--- src/rtl/roic_cfg_sequencer.sv ---
// roic_cfg_sequencer: sequences the ROIC gate-GPIO configuration program and
// single host register writes onto a shared byte-level I2C write engine.
// Ports:
//   s_clk_25mhz, rst_n                     clock, async active-low reset
//   cfg_start, gate_gpio_data              start the 4-write config program
//   host_wr_req/reg/data, host_wr_ack/done/err   host single-write handshake
//   i2c_req/slave_addr/reg/data            request to the I2C write engine
//   i2c_busy/done/nack                     engine status
//   seq_busy, seq_done, seq_error, write_idx     program status
module roic_cfg_sequencer #(
  parameter logic [7:0]  SLAVE_ADDR  = 8'hE8,
  parameter int unsigned DELAY_2MS   = 50000,
  parameter int unsigned MAX_RETRY   = 3,
  parameter int unsigned TIMEOUT_CYC = 4000,
  parameter int unsigned DLY_W       = 24
) (
  input  logic        s_clk_25mhz,
  input  logic        rst_n,
  input  logic        cfg_start,
  input  logic [15:0] gate_gpio_data,
  input  logic        host_wr_req,
  input  logic [7:0]  host_wr_reg,
  input  logic [7:0]  host_wr_data,
  output logic        host_wr_ack,
  output logic        host_wr_done,
  output logic        host_wr_err,
  output logic        i2c_req,
  output logic [7:0]  i2c_slave_addr,
  output logic [7:0]  i2c_reg,
  output logic [7:0]  i2c_data,
  input  logic        i2c_busy,
  input  logic        i2c_done,
  input  logic        i2c_nack,
  output logic        seq_busy,
  output logic        seq_done,
  output logic        seq_error,
  output logic [1:0]  write_idx
);

  localparam int unsigned RTY_W = (MAX_RETRY < 1) ? 1 : $clog2(MAX_RETRY + 1);

  typedef enum logic [2:0] {S_IDLE, S_ISSUE, S_WAIT, S_GAP, S_DONE} state_t;

  state_t             state_q, state_d;
  logic               owner_host_q, owner_host_d;
  logic               adv_q, adv_d;
  logic [RTY_W-1:0]   retry_q, retry_d;
  logic [DLY_W-1:0]   cnt_q, cnt_d;
  logic [15:0]        snap_q, snap_d;
  logic               host_wr_ack_d, host_wr_done_d, host_wr_err_d;
  logic               i2c_req_d, seq_busy_d, seq_done_d, seq_error_d;
  logic [7:0]         i2c_slave_addr_d, i2c_reg_d, i2c_data_d;
  logic [1:0]         write_idx_d;
  logic [DLY_W-1:0]   cnt_inc;
  logic               ok, fail;

  // Register/data byte pair for each step of the fixed config program.
  function automatic logic [15:0] prog_bytes(input logic [1:0] idx, input logic [15:0] snap);
    case (idx)
      2'd0:    prog_bytes = {8'h06, 8'h00};
      2'd1:    prog_bytes = {8'h02, snap[7:0]};
      2'd2:    prog_bytes = {8'h07, 8'h00};
      default: prog_bytes = {8'h03, snap[15:8]};
    endcase
  endfunction

  // State and registered outputs.
  always_ff @(posedge s_clk_25mhz or negedge rst_n) begin
    if (!rst_n) begin
      state_q        <= S_IDLE;
      owner_host_q   <= 1'b0;
      adv_q          <= 1'b0;
      retry_q        <= '0;
      cnt_q          <= '0;
      snap_q         <= '0;
      host_wr_ack    <= 1'b0;
      host_wr_done   <= 1'b0;
      host_wr_err    <= 1'b0;
      i2c_req        <= 1'b0;
      i2c_slave_addr <= '0;
      i2c_reg        <= '0;
      i2c_data       <= '0;
      seq_busy       <= 1'b0;
      seq_done       <= 1'b0;
      seq_error      <= 1'b0;
      write_idx      <= '0;
    end else begin
      state_q        <= state_d;
      owner_host_q   <= owner_host_d;
      adv_q          <= adv_d;
      retry_q        <= retry_d;
      cnt_q          <= cnt_d;
      snap_q         <= snap_d;
      host_wr_ack    <= host_wr_ack_d;
      host_wr_done   <= host_wr_done_d;
      host_wr_err    <= host_wr_err_d;
      i2c_req        <= i2c_req_d;
      i2c_slave_addr <= i2c_slave_addr_d;
      i2c_reg        <= i2c_reg_d;
      i2c_data       <= i2c_data_d;
      seq_busy       <= seq_busy_d;
      seq_done       <= seq_done_d;
      seq_error      <= seq_error_d;
      write_idx      <= write_idx_d;
    end
  end

  // Next-state and next-output logic.
  always_comb begin
    state_d          = state_q;
    owner_host_d     = owner_host_q;
    adv_d            = adv_q;
    retry_d          = retry_q;
    cnt_d            = cnt_q;
    snap_d           = snap_q;
    host_wr_ack_d    = 1'b0;
    host_wr_done_d   = 1'b0;
    host_wr_err_d    = host_wr_err;
    i2c_req_d        = i2c_req;
    i2c_slave_addr_d = i2c_slave_addr;
    i2c_reg_d        = i2c_reg;
    i2c_data_d       = i2c_data;
    seq_busy_d       = seq_busy;
    seq_done_d       = 1'b0;
    seq_error_d      = seq_error;
    write_idx_d      = write_idx;
    cnt_inc          = (cnt_q == {DLY_W{1'b1}}) ? cnt_q : cnt_q + DLY_W'(1);
    ok               = i2c_done & ~i2c_nack;
    fail             = (i2c_done & i2c_nack) | (~i2c_done & (cnt_inc >= DLY_W'(TIMEOUT_CYC)));

    case (state_q)
      S_IDLE: begin
        if (cfg_start) begin
          snap_d                  = gate_gpio_data;
          seq_error_d             = 1'b0;
          seq_busy_d              = 1'b1;
          write_idx_d             = 2'd0;
          retry_d                 = '0;
          owner_host_d            = 1'b0;
          adv_d                   = 1'b0;
          i2c_req_d               = 1'b1;
          i2c_slave_addr_d        = SLAVE_ADDR;
          {i2c_reg_d, i2c_data_d} = prog_bytes(2'd0, gate_gpio_data);
          state_d                 = S_ISSUE;
        end else if (host_wr_req) begin
          host_wr_ack_d    = 1'b1;
          owner_host_d     = 1'b1;
          retry_d          = '0;
          adv_d            = 1'b0;
          i2c_req_d        = 1'b1;
          i2c_slave_addr_d = SLAVE_ADDR;
          i2c_reg_d        = host_wr_reg;
          i2c_data_d       = host_wr_data;
          state_d          = S_ISSUE;
        end
      end
      S_ISSUE: begin
        if (i2c_busy || i2c_done) begin
          i2c_req_d = 1'b0;
          cnt_d     = '0;
          state_d   = S_WAIT;
        end
      end
      S_WAIT: begin
        cnt_d = cnt_inc;
        if (ok) begin
          if (owner_host_q) begin
            host_wr_done_d = 1'b1;
            host_wr_err_d  = 1'b0;
            state_d        = S_DONE;
          end else if (write_idx == 2'd3) begin
            seq_done_d = 1'b1;
            state_d    = S_DONE;
          end else begin
            cnt_d   = DLY_W'(DELAY_2MS);
            adv_d   = 1'b1;
            state_d = S_GAP;
          end
        end else if (fail) begin
          if (retry_q < RTY_W'(MAX_RETRY)) begin
            retry_d = retry_q + RTY_W'(1);
            cnt_d   = DLY_W'(DELAY_2MS);
            adv_d   = 1'b0;
            state_d = S_GAP;
          end else if (owner_host_q) begin
            host_wr_done_d = 1'b1;
            host_wr_err_d  = 1'b1;
            state_d        = S_DONE;
          end else begin
            seq_error_d = 1'b1;
            state_d     = S_DONE;
          end
        end
      end
      S_GAP: begin
        // Leaving on cnt==1 makes the gap exactly DELAY_2MS cycles long.
        if (cnt_q <= DLY_W'(1)) begin
          cnt_d     = '0;
          i2c_req_d = 1'b1;
          state_d   = S_ISSUE;
          if (adv_q) begin
            write_idx_d             = write_idx + 2'd1;
            retry_d                 = '0;
            adv_d                   = 1'b0;
            {i2c_reg_d, i2c_data_d} = prog_bytes(write_idx + 2'd1, snap_q);
          end
        end else begin
          cnt_d = cnt_q - DLY_W'(1);
        end
      end
      S_DONE: begin
        seq_busy_d   = 1'b0;
        owner_host_d = 1'b0;
        state_d      = S_IDLE;
      end
      default: state_d = S_IDLE;
    endcase
  end

endmodule
--- config.mk ---
export PLATFORM = ihp-sg13g2
export DESIGN_NAME = roic_cfg_sequencer
export DESIGN_NICKNAME = d
export VERILOG_FILES = /design/src/rtl/roic_cfg_sequencer.sv
export SDC_FILE = /design/constraint.sdc
export NUM_CORES = 1
export LEC_CHECK = 0
export ABC_AREA = 1
export BUFFER_PORTS_ARGS = -buffer_cell sg13g2_buf_2
export CORE_MARGIN = 18
export CORE_UTILIZATION = 25
export CTS_BUF_LIST = sg13g2_buf_8
export CTS_CLUSTER_DIAMETER = 100
export DETAILED_ROUTE_END_ITERATION = 10
export HOLD_SLACK_MARGIN = 0.05
export PLACE_DENSITY_LB_ADDON = 0.08
export SLEW_MARGIN = 10
export SYNTH_ARGS = -nofsm -noshare
export SYNTH_HDL_FRONTEND = slang
export SYNTH_SLANG_ARGS = --single-unit
--- constraint.sdc ---
create_clock -name s_clk_25mhz -period 5.25 [get_ports s_clk_25mhz]
set_clock_uncertainty 0.2 [all_clocks]
set_input_delay 0.2625 -clock s_clk_25mhz [delete_from_list [all_inputs] [get_ports s_clk_25mhz]]
set_output_delay 0.2625 -clock s_clk_25mhz [all_outputs]
set_load 0.01 [all_outputs]
==> results of run 1 <==
==> metrics by stage <==
step                      instances  power (mW)  utilization  instance area [sq um]
after detailed placement        653        2.00        0.271                   8630
after global routing            701        2.57        0.297                   9460
after floorplan                 587        1.74            -                   8070
after CTS                       699        2.43        0.296                   9430
after global placement          653        2.00        0.271                   8630
final                           701        2.40        0.297                   9460
==> metal layers <==
metal,GRT usage,share of wire,vias up
Metal1,-,-,2174
Metal2,0.128,0.53,1846
Metal3,0.0926,0.47,24
Metal4,0.000476,0.0068,0
Metal5,0,0,-
==> worst max-delay path by stage <==
stage	from	to	slack, ps	depth (start not counted)
CTS	cnt_q[0]	cnt_q[20]	2110	21
floorplan	cnt_q[0]	cnt_q[23]	2920	19
finish	cnt_q[0]	cnt_q[20]	2140	21
global route	cnt_q[0]	cnt_q[20]	1780	21
detailed placement	cnt_q[0]	cnt_q[20]	2130	21
global placement	cnt_q[0]	cnt_q[20]	2110	21
==> placed cells by master (no fill, tap or decap), drive strengths merged <==
cell type / count
xor2: 1
nor2b: 4
nand3: 58
dfrbpq: 73
nand2: 139
a21o: 7
nor2: 69
nor4: 4
nand3b: 2
nand4: 9
a21oi: 12
buf: 115
dlygate4sd3: 24
tielo: 4
and2: 3
xnor2: 7
mux2: 24
a22oi: 9
nor3: 16
nand2b: 8
o21ai: 42
inv: 71
==> power breakdown <==
group,switching (mW),internal (mW)
registers,0.105,1.06
logic,0.490,0.334
clock network,0.169,0.239
==> cells by family (layout without fill, tap and decap cells) <==
family,after synthesis,count (layout)
simple gates,312,312
flops,73,73
buf+inv,96,210
mux,24,24
other cells,1,4
compound gates,70,70
xor+xnor,8,8
==> critical path: stages (launching register included) <==
cell and delay [ps]:
dfrbpq_1 230, nand2_2 90, nor3_2 140, nand3_1 160, nor3_2 130, nand3_1 190
nor2_2 100, nand3_1 150, nor2_2 140, nand4_1 280, nor2_2 100, nand2_2 60
buf_1 160, nand2b_2 60, nor2_1 50, nor2_2 60, nand2_2 60, nand2_2 90
and2_2 160, buf_1 230, nand2b_1 110, nand3_1 50
==> final cells by class <==
type                       count  area, sq um  share of cell area
clock inverter                 7         38.1             0.00403
tie                            4         29.0             0.00307
clock buffer                  17          401              0.0424
inverter                      64          352              0.0372
sequential                    73         3580               0.378
multi-input combinational    414         3840               0.406
timing repair buffer         122         1220               0.129
==> results.md, run 1 <==
- #FFs+latches synth: 73
- CP Launch Type: register
- Area fraction in and, or, nand and nor cells after synthesis: 0.325
- Pwr Density: 253 nW/um^2
- Failing checks: max-fanout violations
- Remaining global-route overflow: 0
- DIE WIDTH: 215 um
- Synth top area share: 0.445
- Ys Warns: 1
- CTS tree: done
- Die height: 215 um
- Top Registers: cnt_q: 24 flops, snap_q: 16 flops
- Post-detail-place hpwl: 14.7 mm
- Metal3 WL: 8.65 mm
- # IOs: 72
- Pins Over Slew Limit: 0
- Worst-skew pair later-pin latency: 240 ps
- Max reg flops: 24
- Max Fanout on Critical Path: 8
- Top FF cell, synth: dfrbpq_1
- Library cells used by synthesis: 30
- Worst hold margin: 66.8 ps
- WS Path Type: register to register
- Critical Path End Type: register
- Post-layout min period: 3110 ps
- Outcome: complete, but fails checks
- Largest family of logic cells by synthesized area: simple AND/OR/NAND/NOR gates
- Syn_area_per_cell: 13.8 sq um
- Clock transition at path regs: 30 ps
- WL Metal4: 126 um
- Max Clock Freq: 0.321 GHz
- Post-synth top area cell: dfrbpq_1
- Nets@finish: 735
- Wl on Metal2: 9.80 mm
- Flop2flop setup slack: 2140 ps
- RSZ-0062 raised after global routing: no
- Commonest cells post-synth: nand2_1 (122), dfrbpq_1 (73), nor2_1 (64)
- Period utilization: 0.593
- Total CTS buffers: 17
- Peak VDD IR: 0.00349 V
- Worst slew pin tran: 492 ps
- Vias in the first global route: 4393
- DRC: 0
- Pins over their fanout limit: 1
- Initial Util: 0.253
- Synthesized area: 8050 sq um
- ANT nets after route: 0
- Max Cap Viol: 0
- Compound-Gate Fraction of Synth Area: 0.0841
- Hold depth: 1
- Number of vias per cell: 5.77
- Pin count of the biggest net entering global routing: 17
- Hold Crit Class: register to register
- Drt wl/cell: 26.5 um
- Reg-to-reg endpoint: cnt_q[20]
- H-tree levels: 4
- Pre-CTS setup slack: 2130 ps
- Core Area: 31800 sq um
- PnR worst setup slack: 2140 ps
- First-pass GRT wire length: 28.7 mm
- Worst EP required: 5160 ps
- Post-cts resize count: 0
- Most common cell in the netlist: nand2_1
- Final hold viol count: 0
- CTS hold repair buffers: 22
- Fraction of synthesized area in multiplexers: 0.0541
- Drt initial violations: 131
- Hold_sp: owner_host_q
- Relative slew slack: 0.804
- # fillers: 2212
- R2r worst-path depth: 21
- Routed via count: 4044
- Top cells by area, synth: dfrbpq_1 (44%), nand2_1 (11%), nand3_1 (6.5%)
- Crit path arrival time: 3030 ps
- Final setup viols: 0
- Port Buffers: 67
- Syn-to-layout area delta: 17.6%
- Inserted Diodes: 0
- Row count: 47
- Antenna violations before repair: 0
- CTS Buffer Depth: 2
- Setup TNS: 0 ps
- Worst Hold End: seq_done
- Cell count after synthesis: 584
- Post-CTS Setup Inserts: 0
- XOR/XNOR Fraction of Synth Area: 0.0144
- Root buffer cell: buf_8
- Overall routing resource usage: 0.0544
- Share of layout cells above drive strength 1: 0.165
- Clock sinks: 73
- Worst r2r src: cnt_q[0]
- Die area: 46400 sq um
- Routability cong.: 0.441
- Post-synthesis sequential area ratio: 0.445
- LEAKAGE: 1430 nW
- Drt first pass iters: 4
- Final wirelength: 18.6 mm
- Tap Count: 0
- Top reg by flops: cnt_q
Note: power is estimated with default switching activity, not from simulation.
==> run 2: changes to the inputs <==
clock period = 2.6 ns   (was 5.25 ns; I/O delays follow)
==> results.md, run 2 (synthesis gave the netlist of run 1 again) <==
- Outcome: complete, but fails checks
- Failing checks: max-fanout violations
- Max Clock Freq: 0.394 GHz
- Relative slew slack: 0.820
- Clock sinks: 73
- Top reg by flops: cnt_q
- CP Launch Type: register
- Worst EP required: 2500 ps
- Period utilization: 0.977
- Final setup viols: 0
- Pins over their fanout limit: 1
- Clock transition at path regs: 30 ps
- Placed Area: 8850 sq um
- LEAKAGE: 1400 nW
- Fin area: 10200 sq um
- Max Cap Viol: 0
- Final core occ: 0.320
- Die area: 46400 sq um
- Tap Count: 0
- Max reg flops: 24
- Most common cell after layout, fill and taps aside: nand2_1
- Placed cells: 677
- Initial Util: 0.253
- DRC: 0
- Number of vias per cell: 5.64
- Overall power: 5.00 mW
- Port Buffers: 67
- # IOs: 72
- RSZ-0062 raised after global routing: yes
- Flop2flop setup slack: 60 ps
- Die height: 215 um
- Pwr Density: 491 nW/um^2
- DIE WIDTH: 215 um
- ANT nets after route: 0
- First-pass GRT wire length: 29.6 mm
- Remaining global-route overflow: 0
- Total CTS buffers: 17
- Antenna violations before repair: 0
- Routed via count: 4267
- Worst slew pin tran: 451 ps
- PnR worst setup slack: 59.9 ps
- Pin count of the biggest net entering global routing: 17
- Post-detail-place hpwl: 14.9 mm
- WS Path Type: register to register
- Worst r2r src: cnt_q[0]
- Reg area: 3580 sq um
- Inserted Diodes: 0
- Pre-CTS setup slack: 21.7 ps
- Setup TNS: 0 ps
- Peak VDD IR: 0.00498 V
- Hold_sp: i2c_busy
- Routability cong.: 0.441
- Root buffer cell: buf_8
- Pins Over Slew Limit: 0
- Top Registers: cnt_q: 24 flops, snap_q: 16 flops
- Worst Setup SP: cnt_q[0]
- Final hold viol count: 0
- Worst-skew pair later-pin latency: 230 ps
- Vias in the first global route: 4561
- CTS tree: done
- Drt first pass iters: 4
- Crit path arrival time: 2440 ps
- Drt wl/cell: 25.1 um
- Share of layout cells above drive strength 1: 0.189
- Syn-to-layout area delta: 26.4%
- CTS Buffer Depth: 2
- # fillers: 2160
- Post-Layout Cell Count: 756
- H-tree levels: 4
- Multi-input gate area: 3910 sq um
- Row count: 47
- Max Fanout on Critical Path: 7
- Hold Crit Class: primary input to register
- Nets@finish: 790
- Final wirelength: 19.0 mm
- Worst hold margin: 68.8 ps
- Overall routing resource usage: 0.0557
- Post-layout min period: 2540 ps
- Core Area: 31800 sq um
- Critical Path End Type: register
- Drt initial violations: 183
- Most frequent cells in the layout: nand2_1 (113), dfrbpq_1 (72), buf_2 (70), inv_1 (69), buf_1 (59)
run 2: cell types whose count changed in the layout (fill, tap and decap cells not counted), moves of 3 or more:
cell           before  now
nand2_2            17   26
nor2_2              5   11
buf_8              17   20
buf_2              67   70
nand2_1           122  113
dlygate4sd3_1      24   42
buf_1              31   59
buf_4               0    3
nor2_1             64   58
run 2: metal layers:
layer	global-route usage	share of wire	wire, um
Metal2	0.131	0.52	9930
Metal4	0	0.0095	180
Metal3	0.0950	0.47	8860
Metal5	0	0	0
run 2: power by group:
group          internal [mW]  switching, mW
registers               2.14          0.209
logic                  0.801           1.05
clock network          0.483          0.319
run 2: final timing paths:
| path | cells past startpoint | to |
|---|---|---|
| worst max-delay path | 19 | cnt_q[20] |
| worst min-delay path | 4 | state_q[1] |
| worst max register to register | 19 | cnt_q[20] |
| worst min register to register | 1 | seq_done |
| max in group asynchronous | 4 | host_wr_done |
| min in group asynchronous | 2 | snap_q[10] |
run 2: cell type report:
cell class / count / area share
clock buffers: 17 / 0.0394
clock inverters: 7 / 0.00375
inverters: 64 / 0.0346
multi-input cells: 414 / 0.384
flip-flops and latches: 73 / 0.352
tie cells: 4 / 0.00285
repair buffers: 177 / 0.183
run 2: timing repair:
action,4_1_cts,5_1_grt
setup buffers,0,13
hold buffers,42,0
endpoints found under the hold margin,41,0
resized for setup,0,22
endpoints found under the setup margin,0,36
run 2: critical path, stage by stage (launching register included):
cell and delay, ps:
dfrbpq_1 190, nand2_2 60, nor3_2 140, nand4_1 210
nor3_2 150, nand4_1 140, nor2_1 110, nand3_1 110
buf_2 120, xnor2_1 130, nor2_2 90, nand3_1 130
nor2_2 80, nand2_2 50, nor2_2 80, nand2_2 90
and2_2 120, buf_8 90, nand2b_1 50, nand3_1 70
==> run 3: changes to the inputs <==
CTS_BUF_LIST = sg13g2_buf_16   (was sg13g2_buf_8)
==> results.md, run 3 (synthesis gave the netlist of run 1 again) <==
- CTS tree: done
- RSZ-0062 raised after global routing: yes
- Placed Area: 8850 sq um
- Reg-to-reg endpoint: cnt_q[9]
- Worst-skew pair later-pin latency: 220 ps
- Failing checks: max-fanout violations
- DIE WIDTH: 215 um
- Hold depth: 1
- Pwr Density: 524 nW/um^2
- Worst Setup SP: cnt_q[1]
- Drt wl/cell: 25.2 um
- Worst hold margin: 74.3 ps
- WS Path Type: register to register
- Remaining global-route overflow: 0
- Critical Path End Type: register
- Post-detail-place hpwl: 14.9 mm
- Pin count of the biggest net entering global routing: 17
- Worst r2r src: cnt_q[1]
- Hold_sp: owner_host_q
- Crit path arrival time: 2460 ps
- Top Registers: cnt_q: 24 flops, snap_q: 16 flops
- Flop2flop setup slack: 20 ps
- Top reg by flops: cnt_q
- H-tree levels: 4
- Fin area: 10500 sq um
- Period utilization: 0.991
- Crit-path cells: nand2_2 > nor3_2 > nand4_1 > nor3_2 > nand4_1 > nor2_1 > nand3_1 > buf_2 > xnor2_1 > nor2_2 > nand3_1 > nor2_1 > nand2_1 > nor2_2 > nand2_2 > nand2_2 > buf_1 > nand2_2 > nand2_2 > nand3_1
- Slowest CP cell: nand4_1
- Critical path's top delay family: simple AND/OR/NAND/NOR gates
- CTS Buffer Depth: 2
- Pins over their fanout limit: 1
- Worst Hold End: seq_done
- Final hold viol count: 0
- Final core occ: 0.332
- # IOs: 72
- Share of layout cells above drive strength 1: 0.189
- Clock sinks: 73
- Relative slew slack: 0.823
- Antenna violations before repair: 0
- Inserted Diodes: 0
- Syn-to-layout area delta: 31.1%
- Post-layout min period: 2580 ps
- Die height: 215 um
- Overall routing resource usage: 0.0560
- Most frequent cell on the critical path: nand2_2
- Nets@finish: 791
- Routed via count: 4254
- Root buffer cell: buf_16
- Crit path buf inv count: 2
- Number of vias per cell: 5.62
- Max Cap Viol: 0
- First-pass GRT wire length: 29.7 mm
- Overall power: 5.53 mW
- Drt first pass iters: 4
- CP Launch Type: register
- Clock transition at path regs: 20 ps
- Metal3 WL: 8.84 mm
- Most frequent cells in the layout: nand2_1 (112), dfrbpq_1 (72), buf_2 (71), inv_1 (68), nor2_1 (60)
- Drt initial violations: 168
- Max Fanout on Critical Path: 4
- Pins Over Slew Limit: 0
- Hold Crit Class: register to register
- DRC: 0
- Final wirelength: 19.1 mm
- Setup TNS: 0 ps
- Worst slew pin tran: 444 ps
- Wl on Metal2: 10.1 mm
- Port Buffers: 67
- Routability cong.: 0.441
- LEAKAGE: 1390 nW
- Die area: 46400 sq um
- Row count: 47
- R2r worst-path depth: 20
- Outcome: complete, but fails checks
- Worst EP required: 2480 ps
- Final setup viols: 0
- CP peak stage delay: 240 ps
- WL Metal4: 124 um
- Initial Util: 0.253
- Most common cell after layout, fill and taps aside: nand2_1
- Tap Count: 0
- ANT nets after route: 0
- Max reg flops: 24
- Total CTS buffers: 17
- Core Area: 31800 sq um
- Peak VDD IR: 0.00877 V
- Vias in the first global route: 4555
- Max Clock Freq: 0.388 GHz
run 3: metrics by stage:
step,setup WS (ps),std cells
6_report,23.2,757
5_1_grt,-192,757
3_3_place_gp,49.7,677
2_1_floorplan,271,587
3_5_place_dp,21.7,677
4_1_cts,9.34,743
run 3: worst max-delay path by stage:
stage | end | slack (ps) | depth (start not counted)
floorplan | cnt_q[23] | 270 | 19
global placement | state_q[1] | 50 | 19
detailed placement | state_q[1] | 20 | 19
CTS | adv_q | 9 | 19
global route | cnt_q[6] | -190 | 22
finish | cnt_q[9] | 20 | 20
run 3: where the power goes:
part	internal [mW]	switching, mW	total, mW
sequential	2.14	0.207	2.35
combinational	0.788	1.04	1.83
clock	0.949	0.401	1.35
run 3: layout make-up:
cell class | count | area [sq um]
Multi-Input combinational cell | 414 | 3900
Timing Repair Buffer | 178 | 1880
Inverter | 64 | 354
Sequential cell | 73 | 3580
Tie cell | 4 | 29.0
Clock buffer | 17 | 771
Clock inverter | 7 | 38.1
Fill cell | 2125 | 21300
run 3: per-layer routing:
layer,track usage,share of wire,vias up
Metal1,-,-,2282
Metal2,0.134,0.53,1943
Metal3,0.0937,0.46,29
Metal4,0,0.0065,0
Metal5,0,0,-
run 3: worst register-to-register path, stage by stage, from the launching register on:
cell and delay, ps:
dfrbpq_2 190, nand2_2 60, nor3_2 140, nand4_1 240, nor3_2 150, nand4_1 140, nor2_1 110, nand3_1 110
buf_2 120, xnor2_1 130, nor2_2 90, nand3_1 110, nor2_1 80, nand2_1 70, nor2_2 90, nand2_2 90
nand2_2 80, buf_1 90, nand2_2 50, nand2_2 30, nand3_1 80
run 3: timing repair:
action,in CTS,in global routing
resized for setup,0,22
hold endpoints to repair,39,1
setup buffers,0,13
endpoints found under the setup margin,0,35
hold buffers,42,1
